File: config.mk
export PLATFORM = ihp-sg13g2
export DESIGN_NAME = ni_inject
export DESIGN_NICKNAME = d
export VERILOG_FILES = /design/src/rtl/ni_inject.sv
export SDC_FILE = /design/constraint.sdc
export NUM_CORES = 1
export LEC_CHECK = 0
export BUFFER_PORTS_ARGS = -buffer_cell sg13g2_buf_2
export CORE_MARGIN = 18
export CORE_UTILIZATION = 48
export DETAILED_ROUTE_END_ITERATION = 10
export HOLD_SLACK_MARGIN = 0.02
export PLACE_DENSITY = 0.77
export RECOVER_POWER = 100
export SYNTH_ARGS = -nofsm -noshare
export SYNTH_HDL_FRONTEND = slang
export SYNTH_SLANG_ARGS = --single-unit
File: constraint.sdc
create_clock -name clk -period 0.9 [get_ports clk]
set_input_delay 0.09 -clock clk [delete_from_list [all_inputs] [get_ports clk]]
set_output_delay 0.09 -clock clk [all_outputs]
set_load 0.1 [all_outputs]
File: src/rtl/ni_inject.sv
// ni_inject -- network-interface packet injector.
//
// Sits between a processing element and the two virtual-channel input FIFOs
// of the local router port. One packet request is accepted at a time. The
// injector picks a VC whose FIFO can hold a whole packet, then writes the
// packet as head, body and tail flits into that FIFO, one flit per cycle.
//
// Ports
//   clk        : clock, rising edge
//   rst_       : asynchronous active-low reset (shared with the VC FIFOs)
//   req_valid  : PE presents a packet request
//   req_ready  : request accepted this cycle (IDLE and some VC ready)
//   req_dst    : destination node of the request
//   req_src    : source node of the request
//   ordy[1:0]  : per-VC "room for a full packet"
//   odata      : flit driven to both VC FIFOs
//   wr_en[1:0] : per-VC write strobe, one-hot or zero
//   busy       : a packet is being sent
//   pkt_id     : ID the next accepted packet will carry
//   pkt_cnt    : packets fully injected (wrapping)
module ni_inject #(
  parameter int FLITW  = 32,
  parameter int DSTW   = 4,
  parameter int IDW    = 8,
  parameter int PKTLEN = 4
) (
  input  logic             clk,
  input  logic             rst_,
  input  logic             req_valid,
  output logic             req_ready,
  input  logic [DSTW-1:0]  req_dst,
  input  logic [DSTW-1:0]  req_src,
  input  logic [1:0]       ordy,
  output logic [FLITW-1:0] odata,
  output logic [1:0]       wr_en,
  output logic             busy,
  output logic [IDW-1:0]   pkt_id,
  output logic [15:0]      pkt_cnt
);

  typedef enum logic {
    IDLE = 1'b0,
    SEND = 1'b1
  } state_t;

  localparam logic [7:0] LAST_IDX = 8'(PKTLEN - 1);

  localparam logic [1:0] TYPE_HEAD = 2'b01;
  localparam logic [1:0] TYPE_BODY = 2'b00;
  localparam logic [1:0] TYPE_TAIL = 2'b10;

  state_t          state;
  logic [DSTW-1:0] dst_q;
  logic [DSTW-1:0] src_q;
  logic [IDW-1:0]  id_q;
  logic [7:0]      idx;
  logic            vc;
  logic            last_vc;
  logic [IDW-1:0]  pkt_id_q;
  logic [15:0]     pkt_cnt_q;

  logic            sel_vc;
  logic            accept;
  logic [FLITW-1:0] flit;

  // A lone ready VC wins outright; when both are ready, alternate away from
  // the VC used last. ordy is only looked at here, at accept time -- a set
  // bit promises room for the entire packet.
  assign sel_vc    = (&ordy) ? ~last_vc : ordy[1];
  assign req_ready = (state == IDLE) && (|ordy);
  assign accept    = req_valid && req_ready;

  // NOTE: sequential state uses non-blocking (<=) so every register samples
  // the pre-edge values of the others; blocking here would make the result
  // depend on statement order.
  always_ff @(posedge clk or negedge rst_) begin
    if (!rst_) begin
      state     <= IDLE;
      dst_q     <= '0;
      src_q     <= '0;
      id_q      <= '0;
      idx       <= '0;
      vc        <= 1'b0;
      last_vc   <= 1'b1;      // first contended pick lands on VC0
      pkt_id_q  <= '0;
      pkt_cnt_q <= '0;
    end else begin
      case (state)
        IDLE: begin
          if (accept) begin
            dst_q    <= req_dst;
            src_q    <= req_src;
            id_q     <= pkt_id_q;
            pkt_id_q <= pkt_id_q + 1'b1;
            vc       <= sel_vc;
            last_vc  <= sel_vc;
            idx      <= '0;
            state    <= SEND;
          end
        end
        SEND: begin
          idx <= idx + 8'd1;
          // Returning to IDLE after the tail leaves one idle cycle, so the
          // FIFO's ordy already counts the tail before the next accept.
          if (idx == LAST_IDX) begin
            state     <= IDLE;
            pkt_cnt_q <= pkt_cnt_q + 16'd1;
          end
        end
        default: state <= IDLE;
      endcase
    end
  end

  // Flit assembly for the current index; all unused bits stay zero.
  // NOTE: flit gets a full default before any branch so no path leaves it
  // unassigned -- otherwise synthesis would infer a latch.
  always_comb begin
    flit = '0;
    if (state == SEND) begin
      if (idx == 8'd0) begin
        flit[FLITW-1 -: 2]         = TYPE_HEAD;
        flit[DSTW-1:0]             = dst_q;
        flit[2*DSTW-1:DSTW]        = src_q;
        flit[2*DSTW+IDW-1:2*DSTW]  = id_q;
      end else begin
        flit[FLITW-1 -: 2]         = (idx == LAST_IDX) ? TYPE_TAIL : TYPE_BODY;
        flit[IDW-1:0]              = id_q;
        flit[IDW+7:IDW]            = idx;
      end
    end
  end

  // Outputs decode registered state only, so a reset mid-packet clears the
  // strobes immediately and no partial tail escapes.
  assign odata   = flit;
  assign wr_en   = (state == SEND) ? (vc ? 2'b10 : 2'b01) : 2'b00;
  assign busy    = (state == SEND);
  assign pkt_id  = pkt_id_q;
  assign pkt_cnt = pkt_cnt_q;

endmodule

==> impl_metrics.yaml <==
yosys:
  ys_seq_elements: 51
  synth_top_area_frac: 0.539
  yosys.area.top_type: "dfrbpq_1"
  yosysWarnings: 1
  yosysSeqAreaShare: 0.539
  yosys-top-cells-area: "dfrbpq_1, mux2_1, xnor2_1"
  netlist_area_sq_um: 4640
  synth_area_per_cell_sq_um: 18.3
  syn_inst: 254
  ys_types: 29
routing:
  metal3_length_um: 4830
  dr.pass1.iters: 4
  vias_per_cell: 5.92
  vias: 2416
  ant_nets: 0
  metal4_length_um: 757
  dr.max_layer_used: "Metal4"
  routedWlPerCell_um: 30.5
  drt_wl_total_um: 12400
  wl_metal2_um: 6850
  drt_iter0_markers: 164
  drc_errors: 0
critical_path:
  worstSetupEndpointType: "output port"
  critPathTopFamily: "simple AND/OR/NAND/NOR gates"
  crit_chain: "nor4_2, and2_2, buf_2, a21oi_1, nor2_2, buf_16"
  r2r_cells: 7
  critPathMaxFanout: 5
  crit_required_ns: 0.81
  crit_buf_inv: 2
  cp_num_cells: 6
  crit_path_max_incr_delay_ns: 0.21
  critPathKind: "reg -> out"
  crit_slowest_cell: "dfrbpq_2"
  worstPathArrival_ns: 1.28
  startpoint_type: "register"
floorplan:
  pin_count: 73
  die_h_um: 134
  rows: 25
  die-area_sq_um: 18000
  coreArea_sq_um: 9250
  die_x_um: 134
  tap_cells: 0
  start_util: 0.501
timing:
  hold_ws_ns: 0.0422
  period_needed_ns: 1.37
  relSlewSlack: 0.900
  drv_fanout: 0
  hold_viol_final: 0
  finalSetupViolations: 73
  drv_slew: 0
  grt_setup_unrepaired: "yes"
  layout_worst_path_cycle_share: 1.53
  fmax_mhz: 728
  fin_skew_ns: 0.0127
  setup_ws_ns: -0.473
  worst_slew_pin_slew_ns: 0.251
hold_path:
  whs_path_depth: 2
  min_path_type: "in -> reg"
clock_network:
  clk_path_buf_depth: 2
  cts_made_buffers: 9
  clkSlewWorstSetupHoldPaths_ns: 0.06
  htree_levels: 3
  clkSinkCount: 51
  cts_root_buf: "buf_4"
  clock_latency_ns: 0.24
  cts_tree: "done"
global_route:
  antenna_found_initial: 0
  grt_max_degree: 9
  grt_pass1_wl_um: 15800
  grt_pass1_vias: 2323
  track_usage: 0.0798
  grt-ovfl-total: 0
final_layout:
  mostFrequentLayoutCell: "buf_1"
  post-route-util: 0.801
  nets: 416
  layout-drive-gt1-share: 0.424
  fin_cells: 408
  synthToLayoutAreaGrowth_pct: 59.7
  num-fill-cells: 311
  most-common-layout-cells: "buf_1, dfrbpq_1, buf_2, buf_16, buf_8"
  num_antenna_cells: 0
run:
  drv_cap: 0
placed_design:
  dp_cells: 373
  hpwl_um: 7680
  gp_congestion: 0.497
  numPortBuffers: 58
run_status:
  violations: "negative setup slack"
  status: "finished with violations"
power_and_ir_drop:
  power.leakage_nw: 206
  ir_drop_v: 0.0180
  p_per_area_nw_per_um2: 1650
-- where the power goes --
part	internal, mW	switching [mW]	total (mW)
Clock	0.412	0.546	0.957
Combinational	3.16	3.86	7.02
Sequential	3.93	0.322	4.25
-- final timing paths --
path / start / end / slack [ns]
max in group asynchronous: rst_ / pkt_id[3] / 0.24
worst max register to register: idx[5] / pkt_cnt[10] / -0.35
worst min register to register: pkt_cnt[15] / pkt_cnt[15] / 0.30
worst max-delay path: idx[1] / odata[12] / -0.47
worst min-delay path: req_dst[1] / dst_q[1] / 0.04
min in group asynchronous: rst_ / pkt_id[0] / 0.28
-- sequential cells by signal, indices dropped and copies added, names as in the netlist --
| register | count |
|---|---|
| busy | 1 |
| id_q | 8 |
| idx | 8 |
| pkt_id | 8 |
| dst_q | 4 |
| src_q | 4 |
| vc | 1 |
| last_vc | 1 |
| pkt_cnt | 16 |
-- routing by layer --
metal / vias up / track usage
Metal1: 1171 / -
Metal2: 1140 / 0.213
Metal3: 105 / 0.118
Metal4: 0 / 0
Metal5: - / 0
-- worst register-to-register path: cells and delay by family (launching register included) --
family                 cells  stage delay (ns)
buffers and inverters      3             0.38
AND/OR/NAND/NOR            3             0.42
flip-flops                 1             0.21
XOR/XNOR                   1             0.12
-- cell type report --
cell class | count | area [sq um] | area share
Multi-Input combinational cell | 169 | 2080 | 0.281
Tie cell | 14 | 102 | 0.0137
Timing Repair Buffer | 150 | 2470 | 0.334
Inverter | 8 | 56.2 | 0.00759
Sequential cell | 51 | 2520 | 0.340
Clock buffer | 11 | 145 | 0.0196
Clock inverter | 5 | 27.2 | 0.00367
-- kinds of logic (layout without fill, tap and decap cells) --
logic type	after synthesis	count (layout)	share of synthesized area
compound gates	28	28	0.0571
other cells	1	14	0.00156
xor+xnor	26	26	0.0814
simple gates	99	99	0.202
mux	16	16	0.0626
buf+inv	33	174	0.0563
flops	51	51	0.539
-- synthesized netlist by cell type (all sizes together) --
library cell,number
nand4,5
or2,3
nand2,22
tielo,1
buf,25
inv,8
a21oi,19
o21ai,6
and3,2
nor2,21
nor3,7
a21o,3
nand2b,9
dfrbpq,51
nand3b,1
xor2,10
nor4,5
nor2b,2
and4,3
and2,10
xnor2,16
mux2,16
nand3,9
-- per-stage QoR --
step	total power [mW]	TNS (ns)	instance area [sq um]	worst slack, ns
after floorplan	7.91	-14.34	5010	-0.366
after global placement	10.1	-3.87	6570	-0.148
after detailed placement	10.2	-4.97	6570	-0.196
after CTS	11.6	-11.97	7070	-0.408
after global routing	12.6	-20.74	7410	-0.541
final	12.2	-17.46	7410	-0.473
-- what timing repair did --
item	4_1_cts	5_1_grt
setup endpoints to repair	49	78
hold buffers	0	2
setup buffers	10	10
resized for setup	43	33
endpoints found under the hold margin	0	2
pin swaps	18	17
(Power assumes the default switching activity.)
